## src/rtl/ddr_writer_pkg.sv

```systemverilog
// ddr_writer_pkg: shared FSM state type and address-geometry helpers for the DDR sample burst writer.
package ddr_writer_pkg;
  typedef enum logic {IDLE, BURST} state_t;
  function automatic int unsigned bytes_per_word(input int data_w);
    return data_w / 8;
  endfunction
  function automatic int unsigned burst_stride(input int burst_len, input int data_w);
    return burst_len * bytes_per_word(data_w);
  endfunction
  function automatic logic [63:0] ring_end(input logic [63:0] base, input int ring_words, input int data_w);
    return base + 64'(ring_words) * 64'(bytes_per_word(data_w));
  endfunction
endpackage

```

## src/rtl/ddr_sample_burst_writer_if.sv

```systemverilog
// ddr_sample_burst_writer_if: Avalon-MM burst write port between the sample writer and the memory subsystem.
interface ddr_sample_burst_writer_if #(
  parameter int DATA_W = 32,
  parameter int ADDR_W = 32,
  parameter int BURST_LEN = 8
);
  logic [ADDR_W-1:0] avm_address;
  logic avm_write;
  logic [DATA_W-1:0] avm_writedata;
  logic [$clog2(BURST_LEN):0] avm_burstcount;
  logic avm_waitrequest;
  modport master (output avm_address, avm_write, avm_writedata, avm_burstcount, input avm_waitrequest);
  modport slave (input avm_address, avm_write, avm_writedata, avm_burstcount, output avm_waitrequest);
endinterface

```

## src/rtl/sync_fifo_fwft.sv

```systemverilog
// sync_fifo_fwft: show-ahead synchronous FIFO; dout is the head word, or zero while empty.
module sync_fifo_fwft #(
  parameter int WIDTH = 32,
  parameter int DEPTH = 32
) (
  input  logic clk,
  input  logic rst_n,
  input  logic push,
  input  logic pop,
  input  logic [WIDTH-1:0] din,
  output logic [WIDTH-1:0] dout,
  output logic full,
  output logic empty,
  output logic [$clog2(DEPTH):0] count
);
  localparam int AW = $clog2(DEPTH);
  localparam int CW = AW + 1;
  logic [WIDTH-1:0] mem [DEPTH];
  logic [AW-1:0] wp, rp;
  always_ff @(posedge clk) if (push) mem[wp] <= din;
  always_ff @(posedge clk) begin
    if (!rst_n) begin
      wp <= '0;
      rp <= '0;
      count <= '0;
    end else begin
      wp <= wp + AW'(push);
      rp <= rp + AW'(pop);
      count <= count + CW'(push) - CW'(pop);
    end
  end
  assign full = count == CW'(DEPTH);
  assign empty = count == '0;
  assign dout = empty ? '0 : mem[rp];
endmodule

```

## src/rtl/ddr_sample_burst_writer.sv

```systemverilog
// ddr_sample_burst_writer: stages a free-running sample stream in a FIFO and writes it to a DDR ring buffer
// as fixed-length Avalon-MM bursts.
module ddr_sample_burst_writer
  import ddr_writer_pkg::*;
#(
  parameter int DATA_W = 32,
  parameter int ADDR_W = 32,
  parameter int BURST_LEN = 8,
  parameter int FIFO_DEPTH = 32,
  parameter logic [ADDR_W-1:0] BASE_ADDR = '0,
  parameter int RING_WORDS = 4096
) (
  input  logic clk_clk,
  input  logic reset_reset_n,
  input  logic enable,
  input  logic clear_ovf,
  input  logic [DATA_W-1:0] sample_data,
  input  logic sample_valid,
  ddr_sample_burst_writer_if.master avm,
  output logic overflow,
  output logic [15:0] wrap_count,
  output logic [$clog2(FIFO_DEPTH):0] fill_level
);
  localparam int CW = $clog2(FIFO_DEPTH) + 1;
  localparam int BW = $clog2(BURST_LEN);
  localparam logic [ADDR_W-1:0] STRIDE = ADDR_W'(burst_stride(BURST_LEN, DATA_W));
  localparam logic [ADDR_W-1:0] END_ADDR = ADDR_W'(ring_end(64'(BASE_ADDR), RING_WORDS, DATA_W));
  state_t state, state_nx;
  logic [BW-1:0] beat;
  logic [ADDR_W-1:0] ptr, ptr_adv;
  logic pop, push, full, empty, last;
  assign pop = avm.avm_write && !avm.avm_waitrequest && !empty;
  // a full FIFO still takes a sample when the head is leaving on the same edge
  assign push = sample_valid && (!full || pop);
  assign last = pop && beat == BW'(BURST_LEN - 1);
  assign ptr_adv = ptr + STRIDE;
  sync_fifo_fwft #(.WIDTH(DATA_W), .DEPTH(FIFO_DEPTH)) u_fifo (
    .clk(clk_clk),
    .rst_n(reset_reset_n),
    .push(push),
    .pop(pop),
    .din(sample_data),
    .dout(avm.avm_writedata),
    .full(full),
    .empty(empty),
    .count(fill_level)
  );
  always_ff @(posedge clk_clk) state <= !reset_reset_n ? IDLE : state_nx;
  always_comb begin
    state_nx = state == IDLE ? ((enable && fill_level >= CW'(BURST_LEN)) ? BURST : IDLE)
                             : (last ? IDLE : BURST);
  end
  always_comb begin
    avm.avm_write = state == BURST;
    avm.avm_address = ptr;
    avm.avm_burstcount = (BW + 1)'(BURST_LEN);
  end
  always_ff @(posedge clk_clk) begin
    if (!reset_reset_n) begin
      beat <= '0;
      ptr <= BASE_ADDR;
      wrap_count <= '0;
      overflow <= 1'b0;
    end else begin
      if (pop) beat <= beat + BW'(1);
      if (last) ptr <= ptr_adv == END_ADDR ? BASE_ADDR : ptr_adv;
      if (last && ptr_adv == END_ADDR) wrap_count <= wrap_count + 16'd1;
      overflow <= clear_ovf ? 1'b0 : (overflow || (sample_valid && !push));
    end
  end
endmodule

```

## src/flat_wrapper.sv

```systemverilog
// flat-port wrapper written by rule: the top's interface ports become plain ports
module ddr_sample_burst_writer_flat import ddr_writer_pkg::*;
#(
  parameter int DATA_W = 32,
  parameter int ADDR_W = 32,
  parameter int BURST_LEN = 8,
  parameter int FIFO_DEPTH = 32,
  parameter logic [ADDR_W-1:0] BASE_ADDR = '0,
  parameter int RING_WORDS = 4096
)
  (clk_clk, reset_reset_n, enable, clear_ovf, sample_data, sample_valid, overflow, wrap_count, fill_level, avm_avm_address, avm_avm_write, avm_avm_writedata, avm_avm_burstcount, avm_avm_waitrequest);
  ddr_sample_burst_writer_if #(.DATA_W(DATA_W), .ADDR_W(ADDR_W), .BURST_LEN(BURST_LEN)) avm_i ();
  input  logic clk_clk;
  input  logic reset_reset_n;
  input  logic enable;
  input  logic clear_ovf;
  input  logic [DATA_W-1:0] sample_data;
  input  logic sample_valid;
  output logic overflow;
  output logic [15:0] wrap_count;
  output logic [$clog2(FIFO_DEPTH):0] fill_level;
  output wire logic [$bits(avm_i.avm_address)-1:0] avm_avm_address;
  output wire logic [$bits(avm_i.avm_write)-1:0] avm_avm_write;
  output wire logic [$bits(avm_i.avm_writedata)-1:0] avm_avm_writedata;
  output wire logic [$bits(avm_i.avm_burstcount)-1:0] avm_avm_burstcount;
  input wire logic [$bits(avm_i.avm_waitrequest)-1:0] avm_avm_waitrequest;
  assign avm_avm_address = avm_i.avm_address;
  assign avm_avm_write = avm_i.avm_write;
  assign avm_avm_writedata = avm_i.avm_writedata;
  assign avm_avm_burstcount = avm_i.avm_burstcount;
  assign avm_i.avm_waitrequest = avm_avm_waitrequest;
  ddr_sample_burst_writer #(.DATA_W(DATA_W), .ADDR_W(ADDR_W), .BURST_LEN(BURST_LEN), .FIFO_DEPTH(FIFO_DEPTH), .BASE_ADDR(BASE_ADDR), .RING_WORDS(RING_WORDS)) u_core (.clk_clk(clk_clk), .reset_reset_n(reset_reset_n), .enable(enable), .clear_ovf(clear_ovf), .sample_data(sample_data), .sample_valid(sample_valid), .avm(avm_i), .overflow(overflow), .wrap_count(wrap_count), .fill_level(fill_level));
endmodule
```

## config.mk

```make
export PLATFORM = asap7
export DESIGN_NAME = ddr_sample_burst_writer_flat
export DESIGN_NICKNAME = d
export VERILOG_FILES = /design/src/rtl/ddr_writer_pkg.sv /design/src/rtl/ddr_sample_burst_writer_if.sv /design/src/rtl/sync_fifo_fwft.sv /design/src/rtl/ddr_sample_burst_writer.sv /design/src/flat_wrapper.sv
export SDC_FILE = /design/constraint.sdc
export NUM_CORES = 1
export LEC_CHECK = 0
export BUFFER_PORTS_ARGS = -buffer_cell BUFx4_ASAP7_75t_R
export CAP_MARGIN = 20
export CORE_MARGIN = 1
export CORE_UTILIZATION = 55
export CORNER = TC
export CTS_BUF_LIST = BUFx8_ASAP7_75t_R
export DETAILED_ROUTE_END_ITERATION = 6
export PLACE_DENSITY = 0.76
export SYNTH_ARGS = -nofsm -noshare
export SYNTH_HDL_FRONTEND = slang
export SYNTH_SLANG_ARGS = --single-unit
```

## constraint.sdc

```tcl
# times in ps, capacitances in fF
create_clock -name clk_clk -period 760 [get_ports clk_clk]
set_input_delay 38 -clock clk_clk [delete_from_list [all_inputs] [get_ports clk_clk]]
set_output_delay 38 -clock clk_clk [all_outputs]
set_load 2 [all_outputs]
```

==> reports/qor.txt, run 1 <==
final antenna-violating net count - 0
ys async rst share - 0%
failing checks - max-slew violations
Setup CP Type - register to output port
Max-Cap Viols - 0
Power Density - 5267 nW/um^2
syn_area_per_cell - 0.1217 sq um
initial DRC count - 1344
period utilization - 90.43%
Setup Skew - 7.487 ps
Synth cell types - 32
worst hold path class - primary input to register
first-pass GRT wire length - 23890 microns
Worst EP required - 722 ps
Post-Synthesis Cell Area - 740.1 sq um
DRT M2 WL - 6162 microns
DIE AREA - 1496 sq um
Worst EP arrival - 649 ps
Yosys top cell area share - 42.87%
final setup violation count - 0
CTS sink count - 1088
final-report max-slew violation count - 125
register area share after synthesis - 42.87%
Combinational Power Share - 15.9%
register bit total from synthesis - 1088
effective utilization at floorplan - 55.46%
largest net degree at the start of global routing - 177
fillcell total - 6709
Sequential Power Share - 50.8%
Die Ht - 38.68 microns
Gate Count Post-Synth - 6081
top_reg_cell synth - DFFHQNx1
post-layout util - 57.53%
pre-CTS setup slack - 243.0 ps
minimum clock period - 687.2 ps
half-perimeter wire length after placement - 8823 microns
GP Congestion - 0.5524
status - finished with violations
Max Root-Sink Buffers - 3
Leakage - 677.4 nW
drt drc - 0
VDD IR-drop max - 0.002256 V
Port Buffers - 120
Clk pwr share - 33.3%
GRT overflow - 0
Non-Filler Instances - 6356
most common cell in the synthesized netlist - DFFHQNx1
setup ws final - 72.76 ps
Hold Vio Cnt, Final - 0
Post-layout nets - 5968
Die X - 38.68 microns
final instance area - 767.8 sq um
critical path capture point type - output port
Routed M4 length - 1920 microns
H-tree Lvls - 4
worst slew pin tran - 475.9 ps
Via Count - 50580
Num CTS Buffers - 130
Syn. warnings - 1
Yosys top cell by area - DFFHQNx1
Antenna Cells - 0
Power Internal - 3.051 mW
First-pass DRT Iterations - 6
WL per Instance - 2.531 microns
overall global routing resource usage - 12.60%
crit-path max FO - 176
Worst-Skew Late Latency - 106 ps
Root Buffer - BUFx8
Startpoint Class - register
top cells by area, synth - DFFHQNx1 43%, NOR2x1 12%, AO21x1 12%
Rows - 135
total power - 4.044 mW
# IOs - 130
RSZ-0062 raised after global routing - false
Post-DP Area - 729.3 sq um
placed insts - 6055
share of cells above drive strength 1 - 18.31%
Layout area overhead - 3.743%
CTS tree - built
post-DR vias/cell - 7.958
Max Clock Freq - 1455 MHz
switching part of the total power - 24.52%
Core Region - 1335 sq um
vias in the first global route - 43690
slew margin rel. - -48.71%
CTS-repair resized insts - 0
setup tns final - 0 ps
Psw - 0.9916 mW
Hold WS - 7.844 ps
WL M3 - 7745 microns
WL final - 16090 microns
top post-synthesis cells by count - 1088 x DFFHQNx1, 1020 x NOR2x1, 1005 x AO21x1
Reg clk slew, reported paths - 15 ps
[worst max-delay path, cell delays in order, from the launching register on]
cell	delay, ps
DFFHQNx3	105
BUFx10	62
NAND2x1	70
OA211x2	38
OR3x1	20
AND3x1	25
OR3x1	17
AND3x1	27
BUFx4	28
[layout make-up]
class                           count  area, sq um  area share [%]
Multi-Input combinational cell   3852        356.2           46.39
Sequential cell                  1088        317.4           41.34
Clock buffer                      166        29.04           3.783
Timing Repair Buffer              274        27.05           3.523
Inverter                          574        25.24           3.287
Tap cell                          338        9.856           1.284
Clock inverter                     55        2.610          0.3399
Tie cell                            9       0.3937         0.05127
[power groups by stage]
stage,clock network (mW),logic (mW),registers (mW)
after floorplan,0,0.547,2.09
after global placement,0,0.625,2.10
after detailed placement,0,0.630,2.10
after CTS,1.35,0.642,2.05
after global routing,1.41,0.676,2.06
final,1.35,0.643,2.05
[cell usage in the layout, fill, tap and decap left out, types with 2 or more instances in the layout]
cell type,netlist,routed
BUFx24,0,2
AO21x1,1005,1005
BUFx2,560,77
OR4x1,13,13
INVx2,0,8
INVx1,574,615
NAND2x1,570,570
OA21x2,34,34
BUFx4,0,120
AND3x1,198,198
AOI21x1,3,3
BUFx6f,2,18
DFFHQNx1,1088,1083
OR2x2,24,24
OA31x2,2,2
TIELOx1,1,8
OR3x2,2,2
AND4x1,11,11
AND5x1,2,2
OR3x1,358,358
INVx3,0,3
NOR2x1,1020,1020
BUFx3,2,52
XNOR2x2,18,18
INVx4,0,3
AO32x1,2,2
DFFHQNx3,0,3
AND2x2,34,34
NOR3x1,4,4
OAI21x1,15,15
BUFx8,0,166
OR5x1,6,6
DFFHQNx2,0,2
BUFx10,0,4
OA211x2,527,527
[registers in the layout (all words and copies together), names as in the netlist]
| register | flops |
|---|---|
| u_core.u_fifo.mem | 1024 |
| u_core.beat | 3 |
| u_core.u_fifo.wp | 5 |
| u_core.u_fifo.rp | 5 |
| u_core.avm.avm_address | 27 |
| u_core.u_fifo.count | 6 |
| u_core.avm.avm_write | 1 |
| u_core.wrap_count | 16 |
| u_core.overflow | 1 |
[per-layer routing]
layer  GRT usage [%]  vias to the layer above  share of wire (%)
M1                 -                    19630                  -
M2             31.44                    27610                 38
M3             25.60                     3098                 48
M4             2.299                      241                 12
M5             2.104                        0                1.6
M6                 0                        0                  0
M7                 0                        -                  0
[cells by family after synthesis]
| logic type | Yosys count | share of synthesized area (%) |
|---|---|---|
| and+or+nand+nor | 2242 | 26.62 |
| AOI/OAI and AO/OA | 1589 | 21.04 |
| buffers and inverters | 1139 | 8.988 |
| DFF | 1088 | 42.87 |
| xor gates and xnor gates | 20 | 0.4354 |
| other | 2 | 0.01182 |
| adders and majority gates | 1 | 0.02758 |
[timing repair]
action / 4_1_cts / 5_1_grt
endpoints found under the hold margin: 1045 / 0
setup buffers: 0 / 0
hold buffers: 77 / 0
[path summary, 6_finish.rpt]
check / cells past startpoint / to / start / slack [ps]
worst max-delay path: 8 / avm_avm_writedata[11] / u_core.u_fifo.rp[1] / 73
worst min-delay path: 3 / u_core.u_fifo.mem[14][23] / sample_data[23] / 8
worst max register to register: 8 / u_core.u_fifo.mem[2][25] / u_core.u_fifo.count[2] / 241
worst min register to register: 2 / u_core.u_fifo.mem[30][5] / u_core.u_fifo.mem[30][5] / 66
(Power assumes the default switching activity.)
==> run 2, diff against run 1 <==
--- a/config.mk
+++ b/config.mk
@@ -7,6 +7,7 @@
 export LEC_CHECK = 0
 export BUFFER_PORTS_ARGS = -buffer_cell BUFx4_ASAP7_75t_R
 export CAP_MARGIN = 20
+export CORE_ASPECT_RATIO = 1.5
 export CORE_MARGIN = 1
 export CORE_UTILIZATION = 55
 export CORNER = TC
==> reports/qor.txt, run 2 (synthesis gave the netlist of run 1 again) <==
RSZ-0062 raised after global routing - false
minimum clock period - 676.0 ps (-11.25 ps)
Die X - 31.95 microns (-17%)
Rows - 166 (+23%)
half-perimeter wire length after placement - 8927 microns (+1.2%)
Worst EP required - 722 ps (about the same)
Core Region - 1341 sq um (+0.47%)
post-layout util - 57.27% (-0.26 points)
Setup CP Type - register to output port
final-report max-slew violation count - 0 (-100%)
crit-path max FO - 96 (-45%)
Worst-Skew Late Latency - 104 ps (-2 ps)
max reg flops - 1024 (unchanged)
largest reg by FF count - u_core.u_fifo.mem
Port Buffers - 120 (unchanged)
setup tns final - 0 ps (unchanged)
Startpoint Class - register
crit path cell chain - BUFx10 > NAND2x1 > OA211x2 > OR3x1 > AND3x1 > OR3x1 > AND3x1 > BUFx4
largest net degree at the start of global routing - 219 (+24%)
DIE AREA - 1499 sq um (+0.20%)
buffers and inverters on the worst path - 2 (unchanged)
Worst EP arrival - 638 ps (-11 ps)
period utilization - 88.95% (-1.5 points)
Die Ht - 46.93 microns (+21%)
Max Root-Sink Buffers - 3 (unchanged)
final instance area - 767.8 sq um (about the same)
status - finished clean
WL final - 16280 microns (+1.2%)
Max Clock Freq - 1479 MHz (+1.7%)
Setup Skew - 8.614 ps (+1.127 ps)
slowest CP cell - DFFHQNx3
Hold Vio Cnt, Final - 0 (unchanged)
WL per Instance - 2.532 microns (about the same)
Power Density - 5142 nW/um^2 (-2.4%)
Reg clk slew, reported paths - 16 ps (about the same)
worst slew pin tran - 304.8 ps (-171.0 ps)
placed insts - 6131 (+1.3%)
share of cells above drive strength 1 - 18.35% (+0.035 points)
H-tree Lvls - 3 (-1)
Via Count - 50510 (-0.14%)
vias in the first global route - 44800 (+2.5%)
cell family contributing the most delay on the critical path - flip-flops
effective utilization at floorplan - 55.19% (-0.26 points)
Leakage - 674.3 nW (-0.46%)
CTS-repair resized insts - 0 (unchanged)
post-DR vias/cell - 7.858 (-1.3%)
critical path capture point type - output port
GP Congestion - 0.5566 (+0.76%)
Root Buffer - BUFx8
CTS tree - built
final antenna-violating net count - 0 (unchanged)
worst hold path class - primary input to register
Layout area overhead - 3.755% (about the same)
Non-Filler Instances - 6428 (+1.1%)
worst stage delay on the critical path - 142 ps (+37 ps)
hold-fix buffer count after cts - 90 (+17%)
First-pass DRT Iterations - 4 (-2)
commonest non-fill, non-tap cells in the layout - 1083 x DFFHQNx1, 1020 x NOR2x1, 1005 x AO21x1, 608 x INVx1, 570 x NAND2x1
Antenna Cells - 0 (unchanged)
most common cell after layout, fill and taps aside - DFFHQNx1
Max-Cap Viols - 0 (unchanged)
fillcell total - 6782 (+1.1%)
Post-DP Area - 732.7 sq um (+0.47%)
initial DRC count - 1250 (-7.0%)
Post-layout nets - 5963 (-0.084%)
Num CTS Buffers - 117 (-10%)
VDD IR-drop max - 0.002018 V (-11%)
GRT overflow - 0 (unchanged)
first-pass GRT wire length - 24320 microns (+1.8%)
slew margin rel. - 4.737% (+53 points)
# IOs - 130 (unchanged)
final setup violation count - 0 (unchanged)
# Post-CTS Setup Buffers - 0 (unchanged)
drt drc - 0 (unchanged)
overall global routing resource usage - 12.62% (+0.015 points)
total power - 3.948 mW (-2.4%)
CTS sink count - 1088 (unchanged)
==> run 2: cell types whose count changed in the layout (fill, tap and decap cells not counted), sizes merged <==
cell  before  now
INV      629  638
BUF      440  425
==> run 2: final timing paths <==
check	startpoint	endpoint	slack [ps]	depth (start not counted)
setup / recovery	u_core.u_fifo.rp[1]	avm_avm_writedata[3]	84	8
hold / removal	sample_data[9]	u_core.u_fifo.mem[0][9]	11	3
setup reg to reg	u_core.avm.avm_address[9]	u_core.wrap_count[6]	234	8
hold reg to reg	u_core.beat[2]	u_core.beat[2]	65	2
==> run 2: final cells by class <==
| class | instances | area (sq um) | area share, % |
|---|---|---|---|
| Timing Repair Buffer | 282 | 27.96 | 3.642 |
| Clock buffer | 143 | 25.02 | 3.258 |
| Clock inverter | 64 | 3.528 | 0.4595 |
| Sequential cell | 1088 | 317.4 | 41.33 |
| Tap cell | 416 | 12.13 | 1.580 |
| Inverter | 574 | 25.24 | 3.287 |
| Multi-Input combinational cell | 3852 | 356.2 | 46.39 |
| Tie cell | 9 | 0.3937 | 0.05127 |
==> run 2: report_power, final <==
part	internal, mW	leakage, nW	switching, mW
logic	0.379	394	0.262
clock network	0.654	37.1	0.601
registers	1.92	243	0.130
total	2.95	674	0.993
==> run 2: per-layer routing <==
layer | routed length (microns) | global-route usage, %
M7 | 0 | 0
M6 | 0 | 0
M5 | 306 | 2.200
M4 | 1694 | 2.072
M3 | 8483 | 28.19
M2 | 5792 | 28.34
==> run 2: tightest hold or removal path: cells and delay by family <==
family	cells	cell delay, ps
buf+inv	2	56
compound gates	1	31
==> run 2: stage by stage <==
stage	worst slack [ps]	hold WS, ps
final	84.01	11.39
after global routing	77.00	3.506
after CTS	101.4	0.1224
after detailed placement	222.8	65.12
after global placement	225.9	64.73
after floorplan	318.3	44.18
==> run 3, diff against run 2 <==
--- a/config.mk
+++ b/config.mk
@@ -16,4 +16,6 @@
 export PLACE_DENSITY = 0.76
 export SYNTH_ARGS = -nofsm -noshare
 export SYNTH_HDL_FRONTEND = slang
+export SYNTH_HIERARCHICAL = 1
+export SYNTH_MINIMUM_KEEP_SIZE = 0
 export SYNTH_SLANG_ARGS = --single-unit
==> reports/qor.txt, run 3 <==
status - finished with violations
failing checks - max-slew violations
period utilization - 89.00% (about the same)
Antenna Cells - 0 (unchanged)
Die Ht - 46.85 microns (-0.16%)
Worst EP required - 722 ps (about the same)
GP Congestion - 0.5697 (+2.4%)
max reg flops - 1024 (unchanged)
WL final - 17080 microns (+5.0%)
# Post-CTS Setup Buffers - 0 (unchanged)
drt drc - 0 (unchanged)
worst hold path class - primary input to register
most common cell after layout, fill and taps aside - DFFHQNx1
overall global routing resource usage - 13.38% (+0.77 points)
VDD IR-drop max - 0.001782 V (-12%)
Leakage - 755.5 nW (+12%)
Power Density - 4812 nW/um^2 (-6.4%)
Core Region - 1330 sq um (-0.78%)
Post-layout nets - 5724 (-4.0%)
largest reg by FF count - u_core/u_fifo/mem
register area share after synthesis - 43.02% (+0.15 points)
Non-Filler Instances - 6183 (-3.8%)
Max Root-Sink Buffers - 3 (unchanged)
largest net degree at the start of global routing - 130 (-41%)
Hold Crit Depth - 3 (unchanged)
top post-synthesis cells by count - 1088 x DFFHQNx1, 1050 x AO21x1, 957 x NOR2x1
RSZ-0062 raised after global routing - false
Root Buffer - BUFx8
Layout area overhead - 3.218%
Yosys top cell by area - DFFHQNx1
WHS Endpoint - u_core/u_fifo/mem[5][7]
Gate Count Post-Synth - 5835 (-4.0%)
Setup Skew - 8.435 ps (-0.1787 ps)
first-pass GRT wire length - 25130 microns (+3.4%)
CTS sink count - 1088 (unchanged)
register bit total from synthesis - 1088 (unchanged)
crit-path max FO - 35 (-64%)
worst reg2reg path depth - 13 (+5)
Synth cell types - 47 (+47%)
reg2reg setup slack - 99 ps (-134 ps)
Reg clk slew, reported paths - 16 ps (about the same)
setup tns final - 0 ps (unchanged)
DIE AREA - 1494 sq um (-0.32%)
final antenna-violating net count - 0 (unchanged)
Worst EP arrival - 638 ps (about the same)
r2r startpoint - u_core/u_fifo/count[2]
top_reg_cell synth - DFFHQNx1
Post-Synthesis Cell Area - 737.5 sq um (-0.34%)
CTS tree - built
WL per Instance - 2.763 microns (+9.1%)
fillcell total - 6703 (-1.2%)
Setup CP Type - register to output port
most common cell in the synthesized netlist - DFFHQNx1
FF-to-FF End - u_core/u_fifo/mem[7][13]
total power - 3.664 mW (-7.2%)
minimum clock period - 676.4 ps (+0.3949 ps)
commonest non-fill, non-tap cells in the layout - 1085 x DFFHQNx1, 1050 x AO21x1, 957 x NOR2x1, 510 x NAND2x1, 444 x INVx1
Hold Vio Cnt, Final - 0 (unchanged)
Worst-Skew Late Latency - 102 ps (-2 ps)
slew margin rel. - -20.89% (-26 points)
final-report max-slew violation count - 56 (+56)
post-DR vias/cell - 8.046 (+2.4%)
Yosys top cell area share - 43.02% (+0.15 points)
GRT overflow - 0 (unchanged)
placed insts - 5913 (-3.6%)
Startpoint Class - register
Syn. warnings - 34 (+33)
hold_sp - sample_data[7]
final setup violation count - 0 (unchanged)
share of cells above drive strength 1 - 21.82% (+3.5 points)
critical path capture point type - output port
Die X - 31.90 microns (-0.16%)
worst slew pin tran - 386.8 ps (+82.00 ps)
Via Count - 49750 (-1.5%)
Hold WS - 11.03 ps (-0.3679 ps)
Max-Cap Viols - 0 (unchanged)
Max Clock Freq - 1478 MHz (about the same)
# IOs - 130 (unchanged)
effective utilization at floorplan - 55.44% (+0.25 points)
H-tree Lvls - 3 (unchanged)
half-perimeter wire length after placement - 10060 microns (+13%)
vias in the first global route - 43950 (-1.9%)
First-pass DRT Iterations - 4 (unchanged)
ys async rst share - 0% (unchanged)
Rows - 165 (-0.60%)
syn_area_per_cell - 0.1264 sq um (+3.9%)
Num CTS Buffers - 116 (-0.85%)
initial DRC count - 1108 (-11%)
top cells by area, synth - DFFHQNx1 43%, AO21x1 12%, NOR2x1 11%
Port Buffers - 120 (unchanged)
## run 3: where the power goes
group	switching (mW)	internal [mW]
sequential	0.0666	1.85
clock	0.589	0.674
combinational	0.211	0.272
## run 3: metrics by stage
step	cell area, sq um	setup WS (ps)	util, %
final	761.3	83.61	57.22
after floorplan	737.8	237.4	-
after global placement	727.6	139.5	54.69
after CTS	761.3	98.89	57.22
after detailed placement	727.6	140.7	54.69
after global routing	761.3	82.03	57.22
## run 3: worst max path at each step
stage / startpoint / to / slack [ps] / depth (start not counted)
3_5_place_dp: u_core/u_fifo/count[2] / u_core/u_fifo/mem[7][13] / 141 / 13
6_report: u_core/u_fifo/rp[2] / avm_avm_writedata[13] / 84 / 7
4_1_cts: u_core/u_fifo/rp[2] / avm_avm_writedata[9] / 99 / 7
5_1_grt: u_core/u_fifo/rp[2] / avm_avm_writedata[13] / 82 / 7
2_1_floorplan: u_core/u_fifo/count[2] / u_core/wrap_count[15] / 237 / 14
3_3_place_gp: u_core/u_fifo/count[2] / u_core/u_fifo/mem[7][12] / 140 / 13
## run 3: logic make-up after synthesis
kind of cell / Yosys count / synth area share (%)
AO/OA/AOI/OAI: 1752 / 23.69
XOR/XNOR: 33 / 0.7255
AND/OR/NAND/NOR: 2007 / 24.09
buffers and inverters: 952 / 8.433
other: 2 / 0.01186
adder cells (fa/ha/maj): 1 / 0.02768
flip-flops: 1088 / 43.02
## run 3: routing by layer
layer	vias to the layer above	share of wire [%]	global-route usage, %	wire (microns)
M7	-	0	0	0
M3	3131	52	29.64	8914
M4	316	10	2.181	1757
M2	27280	35	29.99	5976
M6	0	0.018	0	3
M1	19030	-	-	-
M5	2	2.5	2.806	433
## run 3: layout make-up
class,instances,area (sq um),share of cell area [%]
clock buffer,149,26.07,3.424
timing repair buffer,272,26.84,3.526
tie,9,0.3937,0.05171
inverter,405,17.90,2.352
tap,413,12.04,1.582
sequential,1088,317.3,41.69
clock inverter,54,2.697,0.3543
multi-input combinational,3793,358.0,47.02
## run 3: timing repair
action,CTS,global route
gates resized for setup,0,0
hold buffers,67,0
endpoints found under the hold margin,992,0
## run 3: critical path: stages, from the launching register on
cell	delay, ps
DFFHQNx2	112
INVx2	33
AND2x2	63
BUFx3	79
AO33x2	72
OR4x1	45
OA211x2	42
BUFx4	30
